File: config.mk
export PLATFORM = ihp-sg13g2
export DESIGN_NAME = truth_table_sweeper_flat
export DESIGN_NICKNAME = d
export VERILOG_FILES = /design/src/rtl/truth_table_sweeper_pkg.sv /design/src/rtl/truth_table_sweeper_if.sv /design/src/rtl/truth_table_sweeper_dwell_timer.sv /design/src/rtl/truth_table_sweeper.sv /design/src/flat_wrapper.sv
export SDC_FILE = /design/constraint.sdc
export NUM_CORES = 1
export LEC_CHECK = 0
export BUFFER_PORTS_ARGS = -buffer_cell sg13g2_buf_2
export CAP_MARGIN = 30
export CORE_ASPECT_RATIO = 0.7
export CORE_MARGIN = 20
export CORE_UTILIZATION = 30
export DETAILED_ROUTE_END_ITERATION = 12
export PLACE_DENSITY_LB_ADDON = 0.25
export SLEW_MARGIN = 20
export SYNTH_ARGS = -nofsm -noshare
export SYNTH_HDL_FRONTEND = slang
export SYNTH_SLANG_ARGS = --single-unit
export TNS_END_PERCENT = 5
File: constraint.sdc
create_clock -name clk -period 2.5 [get_ports clk]
set_clock_uncertainty 0.2 [all_clocks]
set_input_delay 0.375 -clock clk [delete_from_list [all_inputs] [get_ports clk]]
set_output_delay 0.375 -clock clk [all_outputs]
set_load 0.03 [all_outputs]
File: src/rtl/truth_table_sweeper_pkg.sv
`default_nettype none
// ------------------------------------------------------------------
// lab_sweep_pkg : shared state encoding and default sizing for the
//                 truth_table_sweeper.                    Rev 1.0
// ------------------------------------------------------------------
package lab_sweep_pkg;

   typedef enum logic [1:0] {
      IDLE  = 2'd0,
      SWEEP = 2'd1,
      DONE  = 2'd2
   } sweep_state_t;

   localparam int c_DEF_N_IN  = 4;
   localparam int c_DEF_N_OUT = 1;
   localparam int c_DEF_DWELL = 10;

endpackage
`default_nettype wire

File: src/rtl/truth_table_sweeper_if.sv
`default_nettype none
// ------------------------------------------------------------------
// truth_table_sweeper_if : control, vector and response bundle between
//                          the sweeper (master) and the lab side.  Rev 1.0
// ------------------------------------------------------------------
interface truth_table_sweeper_if
   import lab_sweep_pkg::*;
#(
   parameter int N_IN  = c_DEF_N_IN,
   parameter int N_OUT = c_DEF_N_OUT
);
   logic                      start;
   logic                      abort;
   logic [N_OUT-1:0]          resp_i;
   logic [N_IN-1:0]           vec_o;
   logic [N_IN-1:0]           idx_o;
   logic                      busy;
   logic                      done;
   logic [(N_OUT<<N_IN)-1:0]  table_o;

   modport master (
      input  start, abort, resp_i,
      output vec_o, idx_o, busy, done, table_o
   );

   modport slave (
      output start, abort, resp_i,
      input  vec_o, idx_o, busy, done, table_o
   );
endinterface
`default_nettype wire

File: src/rtl/truth_table_sweeper_dwell_timer.sv
`default_nettype none
// ------------------------------------------------------------------
// dwell_timer : counts 0..DWELL-1 while enabled; last flags the sample
//               cycle of the current vector.               Rev 1.0
// ------------------------------------------------------------------
module dwell_timer #(
   parameter int DWELL = 10
) (
   input  wire logic clk,
   input  wire logic rst_n,
   input  wire logic clr,
   input  wire logic en,
   output logic      last
);
   localparam int             c_W    = $clog2(DWELL + 1);
   localparam logic [c_W-1:0] c_LAST = c_W'(DWELL - 1);

   logic [c_W-1:0] r_cnt;

   assign last = (r_cnt == c_LAST);

   always_ff @(posedge clk or negedge rst_n) begin
      if (!rst_n) begin
         r_cnt <= '0;
      end else if (clr) begin
         r_cnt <= '0;
      end else if (en) begin
         r_cnt <= last ? '0 : r_cnt + 1'b1;
      end
   end
endmodule
`default_nettype wire

File: src/rtl/truth_table_sweeper.sv
`default_nettype none
// ------------------------------------------------------------------
// truth_table_sweeper : drives every input vector in ascending order
//                       and records the UUT response per vector. Rev 1.0
// ------------------------------------------------------------------
module truth_table_sweeper
   import lab_sweep_pkg::*;
#(
   parameter int N_IN  = c_DEF_N_IN,
   parameter int N_OUT = c_DEF_N_OUT,
   parameter int DWELL = c_DEF_DWELL
) (
   input  wire logic               clk,
   input  wire logic               rst_n,
   truth_table_sweeper_if.master   bus
);
   localparam logic [N_IN-1:0] c_VEC_LAST = '1;

   sweep_state_t               r_state;
   logic [N_IN-1:0]            r_vec;
   logic                       r_busy;
   logic                       r_done;
   logic [(N_OUT<<N_IN)-1:0]   r_table;

   logic w_last;
   logic w_tmr_en;
   logic w_tmr_clr;

   // Timer only runs in SWEEP; an abort restarts it so the next sweep begins at dwell 0.
   assign w_tmr_en  = (r_state == SWEEP);
   assign w_tmr_clr = (r_state != SWEEP) | bus.abort;

   dwell_timer #(
      .DWELL (DWELL)
   ) u_dwell (
      .clk   (clk),
      .rst_n (rst_n),
      .clr   (w_tmr_clr),
      .en    (w_tmr_en),
      .last  (w_last)
   );

   always_ff @(posedge clk or negedge rst_n) begin
      if (!rst_n) begin
         r_state <= IDLE;
         r_vec   <= '0;
         r_busy  <= 1'b0;
         r_done  <= 1'b0;
         r_table <= '0;
      end else begin
         r_done <= 1'b0;
         case (r_state)
            IDLE: begin
               if (bus.start && !bus.abort) begin
                  r_state <= SWEEP;
                  r_busy  <= 1'b1;
                  r_vec   <= '0;
                  r_table <= '0;
               end
            end
            SWEEP: begin
               if (bus.abort) begin
                  r_state <= IDLE;
                  r_busy  <= 1'b0;
                  r_vec   <= '0;
               end else if (w_last) begin
                  r_table[int'(r_vec)*N_OUT +: N_OUT] <= bus.resp_i;
                  // The counter parks at all-ones; the sweep ends instead of wrapping.
                  if (r_vec == c_VEC_LAST) begin
                     r_state <= DONE;
                     r_busy  <= 1'b0;
                     r_done  <= 1'b1;
                  end else begin
                     r_vec <= r_vec + 1'b1;
                  end
               end
            end
            DONE: begin
               r_state <= IDLE;
               r_vec   <= '0;
            end
            default: begin
               r_state <= IDLE;
            end
         endcase
      end
   end

   assign bus.vec_o   = r_vec;
   assign bus.idx_o   = r_vec;
   assign bus.busy    = r_busy;
   assign bus.done    = r_done;
   assign bus.table_o = r_table;
endmodule
`default_nettype wire
File: src/flat_wrapper.sv
// flat-port wrapper written by rule: the top's interface ports become plain ports
module truth_table_sweeper_flat import lab_sweep_pkg::*;
#(
   parameter int N_IN  = c_DEF_N_IN,
   parameter int N_OUT = c_DEF_N_OUT,
   parameter int DWELL = c_DEF_DWELL
)
  (clk, rst_n, bus_start, bus_abort, bus_resp_i, bus_vec_o, bus_idx_o, bus_busy, bus_done, bus_table_o);
  truth_table_sweeper_if #(.N_IN(N_IN), .N_OUT(N_OUT)) bus_i ();
  input  wire logic clk;
  input  wire logic rst_n;
  input wire logic [$bits(bus_i.start)-1:0] bus_start;
  input wire logic [$bits(bus_i.abort)-1:0] bus_abort;
  input wire logic [$bits(bus_i.resp_i)-1:0] bus_resp_i;
  output wire logic [$bits(bus_i.vec_o)-1:0] bus_vec_o;
  output wire logic [$bits(bus_i.idx_o)-1:0] bus_idx_o;
  output wire logic [$bits(bus_i.busy)-1:0] bus_busy;
  output wire logic [$bits(bus_i.done)-1:0] bus_done;
  output wire logic [$bits(bus_i.table_o)-1:0] bus_table_o;
  assign bus_i.start = bus_start;
  assign bus_i.abort = bus_abort;
  assign bus_i.resp_i = bus_resp_i;
  assign bus_vec_o = bus_i.vec_o;
  assign bus_idx_o = bus_i.idx_o;
  assign bus_busy = bus_i.busy;
  assign bus_done = bus_i.done;
  assign bus_table_o = bus_i.table_o;
  truth_table_sweeper #(.N_IN(N_IN), .N_OUT(N_OUT), .DWELL(DWELL)) u_core (.clk(clk), .rst_n(rst_n), .bus(bus_i));
endmodule
==> flow_metrics.tcl, run 1 <==
set metrics [dict create \
    gp_congestion 0.504 \
    power_frac_seq_pct 74.0 \
    crit_chain "nor2b_1 > nand4_1 > buf_1 > a21oi_1 > o21ai_1" \
    drc 0 \
    synth-seq-cells 28 \
    synth_warnings 1 \
    yosysMostFrequentCell "a21oi_1" \
    drive_above_1_share_pct 17.9 \
    rows 20 \
    grt_max_degree 9 \
    fin_setup_tns_ns 0 \
    critPathMaxFanout 8 \
    drt.antenna.violating_nets 0 \
    clockRootBuffer "buf_4" \
    switching_share_pct 15.6 \
    fin_hold_ws_ns 0.101 \
    io_buffers 30 \
    synthTopCellsByCount "a21oi_1 (35), dfrbpq_1 (28), inv_1 (22)" \
    ys.flop_type "dfrbpq_1" \
    dp_hpwl_microns 4200 \
    drv_fanout 0 \
    maxSlewViolCount 0 \
    initial_core_util_pct 32.1 \
    die_height_microns 121 \
    slowest_stage "nand4_1" \
    drt_iter0_markers 59 \
    netlist.area_leader.share_pct 49.3 \
    cp_slowest_stage_delay_ns 0.37 \
    track_usage_pct 4.24 \
    synth.area.top_cells "dfrbpq_1 (49%), a21oi_1 (11%), o21ai_1 (6.5%)" \
    synth_cell_types 26 \
    syn_to_final_growth_pct 11.5 \
    worstMarginPinSlew_ns 0.363 \
    synth_area_sq_um 2780 \
    cts_setup_buffers 0 \
    min_period_over_period_pct 61.2 \
    viasPerCell 6.12 \
    power.switching_uw 130 \
    htreeDepth 2 \
    intPower_uw 699 \
    grt_pass1_vias 1422 \
    fin_crit_ns 1.53 \
    antenna_found_initial 0 \
    worstSkewPairLatency_ns 0.20 \
    p_per_area_nw_per_um2 267 \
    maxCapViolCount 0 \
    cp-end-kind "register" \
    yosys.area.top_type "dfrbpq_1" \
    dr.pass1.iters 4 \
    leakagePower_nw 358 \
    clkTransAtPathRegs_ns 0.05 \
    hold_buffers 0 \
    synthCells 186 \
    cts_tree "built" \
    timing_worst_setup_path_type "register to register" \
    hold_viol 0 \
    rsz0062_at_grt "no" \
    crit_required_ns 2.39 \
    routed_wl_microns 5570 \
    clock.fmax_ghz 0.654 \
    cts_inserted_buffers 5 \
    core_sq_um 8670 \
    ios 31 \
    cp_num_buf_inv 1 \
    vias 1365 \
    setup_viol 0 \
    dieWidth_microns 155 \
    antenna_cells 0 \
    reg2reg_setup_slack_ns 0.97 \
    cts_max_path_buffers 2 \
    dieArea_sq_um 18700 \
    cp.arrival_ns 1.42 \
    comb_power_share_pct 5.3 \
    status "complete, no violations" \
    syn_avg_cell_area_sq_um 14.9 \
    cp_top_family "simple AND/OR/NAND/NOR gates" \
    vdd_drop_max_v 0.00300 \
    clkPwrFrac_pct 20.7 \
    yosysSeqAreaShare_pct 49.3 \
    num-fill-cells 576 \
    hold_path.class "register to register" \
    setup.worst_path.start_class "register" \
    relSlewSlack_pct 85.5 \
    syn-num-nets 191 \
    cts_num_sinks 28 \
    avgRoutedWirePerCell_microns 25.0 \
    finalNetCount 230 \
    cts.repair.resized 0 \
    grt_pass1_wl_microns 8800 \
    taps 0 \
    grt_overflow 0 \
]
final cells by class:
cell class / count / area [sq um] / area share [%]
inverter: 22 / 120 / 3.86
multi-input combinational: 122 / 1140 / 36.9
timing repair buffer: 46 / 390 / 12.6
clock buffer: 5 / 72.6 / 2.34
sequential: 28 / 1370 / 44.3
cells by family (layout without fill, tap and decap cells):
kind of cell | count (synthesis) | in the layout | share of synthesized area [%]
XOR/XNOR | 2 | 2 | 1.04
AND/OR/NAND/NOR | 59 | 59 | 19.5
multiplexers | 1 | 1 | 0.653
buffers and inverters | 36 | 73 | 9.47
AO/OA/AOI/OAI | 60 | 60 | 20.0
flip-flops | 28 | 28 | 49.3
tightest hold or removal path, cell delays in order, from the launching register on:
cell and delay [ns]:
dfrbpq_1 0.18, inv_1 0.03, o21ai_1 0.05
state kept, by name, summed over array words and instances, names as in the netlist:
| register | flops |
|---|---|
| u_core.u_dwell.r_cnt | 4 |
| u_core.r_state | 2 |
| u_core.bus.table_o | 16 |
| u_core.bus.busy | 1 |
| u_core.bus.done | 1 |
| u_core.bus.idx_o | 4 |
power groups by stage:
stage	Combinational (mW)	Sequential, mW	Clock [mW]
2_1_floorplan	0.0268	0.624	0
3_3_place_gp	0.0443	0.623	0
3_5_place_dp	0.0441	0.622	0
4_1_cts	0.0442	0.613	0.175
5_1_grt	0.0498	0.613	0.191
6_report	0.0436	0.613	0.172
layout by cell type (no fill, tap or decap), types with 2 or more instances in the layout:
cell type  Yosys  layout
a21oi_1       35      35
a22oi_1        4       4
and2_1         4       4
buf_1         10      15
buf_2          1      31
buf_4          1       5
dfrbpq_1      28      28
inv_1         22      22
nand2_1        5       5
nand2b_1       5       5
nand3_1       19      19
nand4_1        3       3
nor2_1        10      10
nor2b_1        6       6
nor3_1         2       2
o21ai_1       20      20
metrics by stage:
step           area (sq um)  total power, mW  util, %  worst slack (ns)  instances
6_report               3100            0.829     35.7             0.970        223
3_3_place_gp           3030            0.667     34.9             0.862        218
5_1_grt                3100            0.854     35.7             0.822        223
2_1_floorplan          2780            0.651        -              1.17        186
4_1_cts                3100            0.833     35.7             0.965        223
3_5_place_dp           3030            0.666     34.9             0.786        218
metal layers:
layer	routed length, microns	GRT usage, %	part of all wire [%]	vias up
Metal1	-	-	-	726
Metal2	2500	8.73	45	625
Metal3	3030	8.26	54	14
Metal4	46	0	0.83	0
Metal5	0	0	0	-
path summary, 6_finish.rpt:
check | startpoint | to | cells after the start
min in group asynchronous | rst_n | u_core.bus.table_o[12] | 1
max reg2reg | u_core.u_dwell.r_cnt[0] | u_core.bus.table_o[6] | 5
max in group asynchronous | rst_n | u_core.bus.busy | 3
max | u_core.u_dwell.r_cnt[0] | u_core.bus.table_o[6] | 5
min reg2reg | u_core.bus.table_o[10] | u_core.bus.table_o[10] | 2
min | u_core.bus.table_o[10] | u_core.bus.table_o[10] | 2
No activity file was read; power rests on OpenSTA's default activity.
==> run 2: changes to the inputs <==
==> constraint.sdc (replaced) <==
create_clock -name clk -period 1.5 [get_ports clk]
set_clock_uncertainty 0.2 [all_clocks]
set_input_delay 0.225 -clock clk [delete_from_list [all_inputs] [get_ports clk]]
set_output_delay 0.225 -clock clk [all_outputs]
set_load 0.03 [all_outputs]
==> run 2 against run 1 <==
Net effect:
- first-iteration DRC count grew 37%
- sequential share of layout area fell by 0.91 points
- critical path depth did not move
- highest routed layer unchanged
- wire length increased by 1.1%
- critical endpoint is now u_core.bus.table_o[15]
- combinational power increased by 76%
- register-to-register slack lost 0.80 ns
- global-route usage hardly changed
- worst hold slack got worse by 0.059 ns
- setup slack lost 0.80 ns
- power grew 67%
==> flow_metrics.tcl, run 2 (same netlist as run 1, synthesis figures left out) <==
set metrics [dict create \
    status "complete, no violations" \
    reg2reg_setup_slack_ns 0.17 \
    relSlewSlack_pct 86.9 \
    viasPerCell 5.88 \
    grt_pass1_wl_microns 8920 \
    cp_top_family "simple AND/OR/NAND/NOR gates" \
    syn_to_final_growth_pct 13.8 \
    core_sq_um 8670 \
    worstMarginPinSlew_ns 0.329 \
    hold_viol 0 \
    cp_num_buf_inv 1 \
    drv_fanout 0 \
    grt_max_degree 9 \
    initial_core_util_pct 32.1 \
    grt_pass1_vias 1487 \
    cts_max_path_buffers 2 \
    gp_congestion 0.503 \
    fin_crit_ns 1.33 \
    worstSkewPairLatency_ns 0.20 \
    antenna_cells 0 \
    dieArea_sq_um 18700 \
    io_buffers 30 \
    hold_buffers 0 \
    leakagePower_nw 356 \
    clkTransAtPathRegs_ns 0.05 \
    taps 0 \
    p_per_area_nw_per_um2 438 \
    ios 31 \
    rr_endpoint "u_core.bus.table_o[15]" \
    rsz0062_at_grt "no" \
    cp.arrival_ns 1.19 \
    fin_setup_tns_ns 0 \
    final_core_util_pct 36.5 \
    r2r-start "u_core.u_dwell.r_cnt[1]" \
    grt_overflow 0 \
    dieWidth_microns 155 \
    worstHoldEndpoint "u_core.bus.busy" \
    hp-start "bus_start" \
    vdd_drop_max_v 0.00413 \
    clockRootBuffer "buf_4" \
    dp_slack_ns 0.168 \
    drt_iter0_markers 81 \
    cp_slowest_stage_delay_ns 0.23 \
    slowest_stage "nor4_2" \
    setup.worst_path.start_class "register" \
    layout_common_cells "a21oi_1 (35), buf_2 (31), dfrbpq_1 (28)" \
    cts.repair.resized 0 \
    maxSlewViolCount 0 \
    track_usage_pct 4.27 \
    dr.pass1.iters 4 \
    final_common_cell "a21oi_1" \
    crit_required_ns 1.37 \
    maxCapViolCount 0 \
    clock.fmax_ghz 0.753 \
    drive_above_1_share_pct 17.7 \
    vias 1358 \
    rows 20 \
    routed_wl_microns 5630 \
    r2r_cells 5 \
    antenna_found_initial 0 \
    drt.antenna.violating_nets 0 \
    htreeDepth 2 \
    cts_tree "built" \
    avgRoutedWirePerCell_microns 24.4 \
    drc 0 \
    setup_viol 0 \
    finalNetCount 238 \
    critPathMaxFanout 8 \
    min_path_cells 3 \
    num-fill-cells 566 \
    setup_slack_ns 0.172 \
    timing_worst_setup_path_type "register to register" \
    cts_num_sinks 28 \
    min_period_over_period_pct 88.5 \
    hold_path.class "input pin to register" \
    die_height_microns 121 \
    cp-end-kind "register" \
    largest_register_ffs 16 \
    crit_chain "nand2b_1 > nor4_2 > buf_1 > nand3_1 > o21ai_1" \
    dp_hpwl_microns 4430 \
    cts_inserted_buffers 5 \
    cts_setup_buffers 0 \
]
-- run 2: cell count changes in the layout (fill, tap and decap cells not counted), sizes merged --
cell | before | now
buf | 51 | 59
-- run 2: per-stage QoR --
stage	total power [mW]	cell area (sq um)	instances	hold WS, ns
after floorplan	1.09	2780	186	0.0954
after global placement	1.11	3090	226	0.0913
after detailed placement	1.11	3090	226	0.0903
after CTS	1.39	3160	231	0.0352
after global routing	1.42	3160	231	0.0429
final	1.38	3160	231	0.0428
-- run 2: final cells by class --
class                   instances  area (sq um)  share of cell area, %
multi-input cells             122          1140                   36.2
flip-flops and latches         28          1370                   43.3
repair buffers                 54           455                   14.4
clock buffers                   5          72.6                   2.29
inverters                      22           120                   3.78
-- run 2: how the worst max path moves through the flow --
stage | start | to | slack [ns] | depth (start not counted)
3_3_place_gp | bus_abort | u_core.bus.table_o[10] | 0.16 | 7
4_1_cts | u_core.u_dwell.r_cnt[1] | u_core.bus.table_o[15] | 0.14 | 5
3_5_place_dp | bus_abort | u_core.bus.table_o[0] | 0.17 | 7
6_report | u_core.u_dwell.r_cnt[1] | u_core.bus.table_o[15] | 0.17 | 5
5_1_grt | u_core.u_dwell.r_cnt[1] | u_core.bus.table_o[13] | 0.04 | 5
2_1_floorplan | u_core.bus.idx_o[3] | u_core.r_state[0] | 0.19 | 5
-- run 2: report_power, final --
group	switching, mW	internal, mW
clock network	0.162	0.124
registers	0.00630	1.02
logic	0.0494	0.0274
-- run 2: routing by layer --
metal,wire length (microns),share of wire (%),up-vias,global-route usage [%]
Metal1,-,-,741,-
Metal2,2520,45,606,8.75
Metal3,3020,54,11,8.33
Metal4,85,1.5,0,0
Metal5,0,0,-,0
-- run 2: tightest hold or removal path: stages --
cell	delay, ns
buf_2	0.08
a21oi_1	0.07
nor3_1	0.04
==> run 3: changes to the inputs <==
--- a/config.mk
+++ b/config.mk
@@ -9,7 +9,7 @@
 export CAP_MARGIN = 30
 export CORE_ASPECT_RATIO = 0.7
 export CORE_MARGIN = 20
-export CORE_UTILIZATION = 30
+export CORE_UTILIZATION = 37
 export DETAILED_ROUTE_END_ITERATION = 12
 export PLACE_DENSITY_LB_ADDON = 0.25
 export SLEW_MARGIN = 20
==> run 3 against run 2 <==
Net effect:
- largest cell class unchanged
- non-clock buffer count is 1 lower
- largest power group unchanged
- clock-buffer cell count stayed put
- critical path type unchanged
- clock power is 5% lower
- sequential share of layout area is 0.15 points lower
- combinational power is 1% higher
- global-route usage is 0.66 points higher
==> flow_metrics.tcl, run 3 (same netlist as run 1, synthesis figures left out) <==
set metrics [dict create \
    cp.arrival_ns 1.26 \
    taps 0 \
    initial_core_util_pct 39.6 \
    critPathMaxFanout 5 \
    rr_endpoint "u_core.bus.table_o[2]" \
    grt_pass1_vias 1506 \
    dr.pass1.iters 4 \
    finalNetCount 237 \
    worstMarginPinSlew_ns 0.346 \
    cts_inserted_buffers 5 \
    setup.worst_path.start_class "register" \
    ios 31 \
    reg2reg_setup_slack_ns 0.10 \
    avgRoutedWirePerCell_microns 23.9 \
    largest_register_ffs 16 \
    dieWidth_microns 144 \
    grt_max_degree 9 \
    maxSlewViolCount 0 \
    power_mw 1.37 \
    vias 1402 \
    relSlewSlack_pct 86.2 \
    leakagePower_nw 249 \
    drt.antenna.violating_nets 0 \
    grt_pass1_wl_microns 8940 \
    rsz0062_at_grt "no" \
    fin_setup_tns_ns 0 \
    status "complete, no violations" \
    cts_max_path_buffers 2 \
    crit_required_ns 1.37 \
    htreeDepth 2 \
    drc 0 \
    drv_fanout 0 \
    layout_common_cells "a21oi_1 (35), buf_2 (32), dfrbpq_1 (28)" \
    rows 18 \
    grt_overflow 0 \
    setup_viol 0 \
    drt_iter0_markers 81 \
    clock.fmax_ghz 0.717 \
    design_area_sq_um 3180 \
    timing_worst_setup_path_type "register to register" \
    final_common_cell "a21oi_1" \
    routed_wl_microns 5500 \
    clockRootBuffer "buf_4" \
    setup_slack_ns 0.104 \
    track_usage_pct 4.93 \
    dieArea_sq_um 16200 \
    maxCapViolCount 0 \
    vdd_drop_max_v 0.00381 \
    die_height_microns 113 \
    min_period_over_period_pct 93.0 \
    io_buffers 30 \
    cts_tree "built" \
    clkTransAtPathRegs_ns 0.05 \
    placed_cells 224 \
    cts_num_sinks 28 \
    r2r-start "u_core.u_dwell.r_cnt[1]" \
    fin_crit_ns 1.40 \
    dp_hpwl_microns 4190 \
    drive_above_1_share_pct 18.7 \
    num-fill-cells 451 \
    dp_slack_ns 0.0540 \
    hold_viol 0 \
    gp_congestion 0.505 \
    cp-end-kind "register" \
    syn_to_final_growth_pct 14.2 \
    antenna_found_initial 0 \
    antenna_cells 0 \
    instances_no_fill 230 \
    viasPerCell 6.10 \
    r2r_cells 5 \
    placedInstanceArea_sq_um 3090 \
    p_per_area_nw_per_um2 432 \
    fin_hold_ws_ns 0.0589 \
    hold_path.class "input pin to async pin" \
    worstSkewPairLatency_ns 0.20 \
    core_sq_um 7020 \
    cts.repair.resized 0 \
    final_core_util_pct 45.2 \
]
run 3: cell count changes in the layout (fill, tap and decap cells not counted):
| cell | previous run | this run |
|---|---|---|
| buf_1 | 22 | 19 |
| buf_2 | 31 | 32 |
| buf_8 | 0 | 1 |
run 3: per-layer routing:
layer	up-vias	track usage, %	routed length [microns]
Metal5	-	0	6
Metal4	2	0	52
Metal3	20	9.01	2830
Metal2	641	10.9	2610
Metal1	739	-	-
run 3: report_power, final:
| part | switching (mW) | internal [mW] | total (mW) |
|---|---|---|---|
| combinational | 0.0505 | 0.0272 | 0.0777 |
| clock | 0.147 | 0.123 | 0.271 |
| sequential | 0.00505 | 1.02 | 1.02 |
| total | 0.203 | 1.17 | 1.37 |
run 3: final cells by class:
cell class | count | area (sq um) | share of cell area (%)
flip-flops and latches | 28 | 1370 | 43.2
multi-input cells | 122 | 1140 | 36.1
repair buffers | 53 | 466 | 14.7
inverters | 22 | 120 | 3.77
clock buffers | 5 | 72.6 | 2.29
run 3: worst max-delay path, stage by stage, from the launching register on:
cell and delay, ns:
dfrbpq_1 0.22, nand2b_1 0.14, nor4_2 0.34, buf_2 0.19, nand3_1 0.11, o21ai_1 0.06
run 3: repair_timing:
action | in CTS | in global routing
hold buffers | 0 | 0
setup buffers | 0 | 1
setup endpoints to repair | 0 | 13
run 3: how the worst max path moves through the flow:
| stage | from | to | depth (start not counted) |
|---|---|---|---|
| 5_1_grt | u_core.u_dwell.r_cnt[1] | u_core.bus.table_o[14] | 5 |
| 6_report | u_core.u_dwell.r_cnt[1] | u_core.bus.table_o[2] | 5 |
| 2_1_floorplan | u_core.bus.idx_o[3] | u_core.r_state[0] | 5 |
| 4_1_cts | u_core.u_dwell.r_cnt[0] | u_core.bus.table_o[2] | 5 |
| 3_3_place_gp | u_core.u_dwell.r_cnt[0] | u_core.bus.table_o[5] | 5 |
| 3_5_place_dp | u_core.u_dwell.r_cnt[0] | u_core.bus.table_o[2] | 5 |
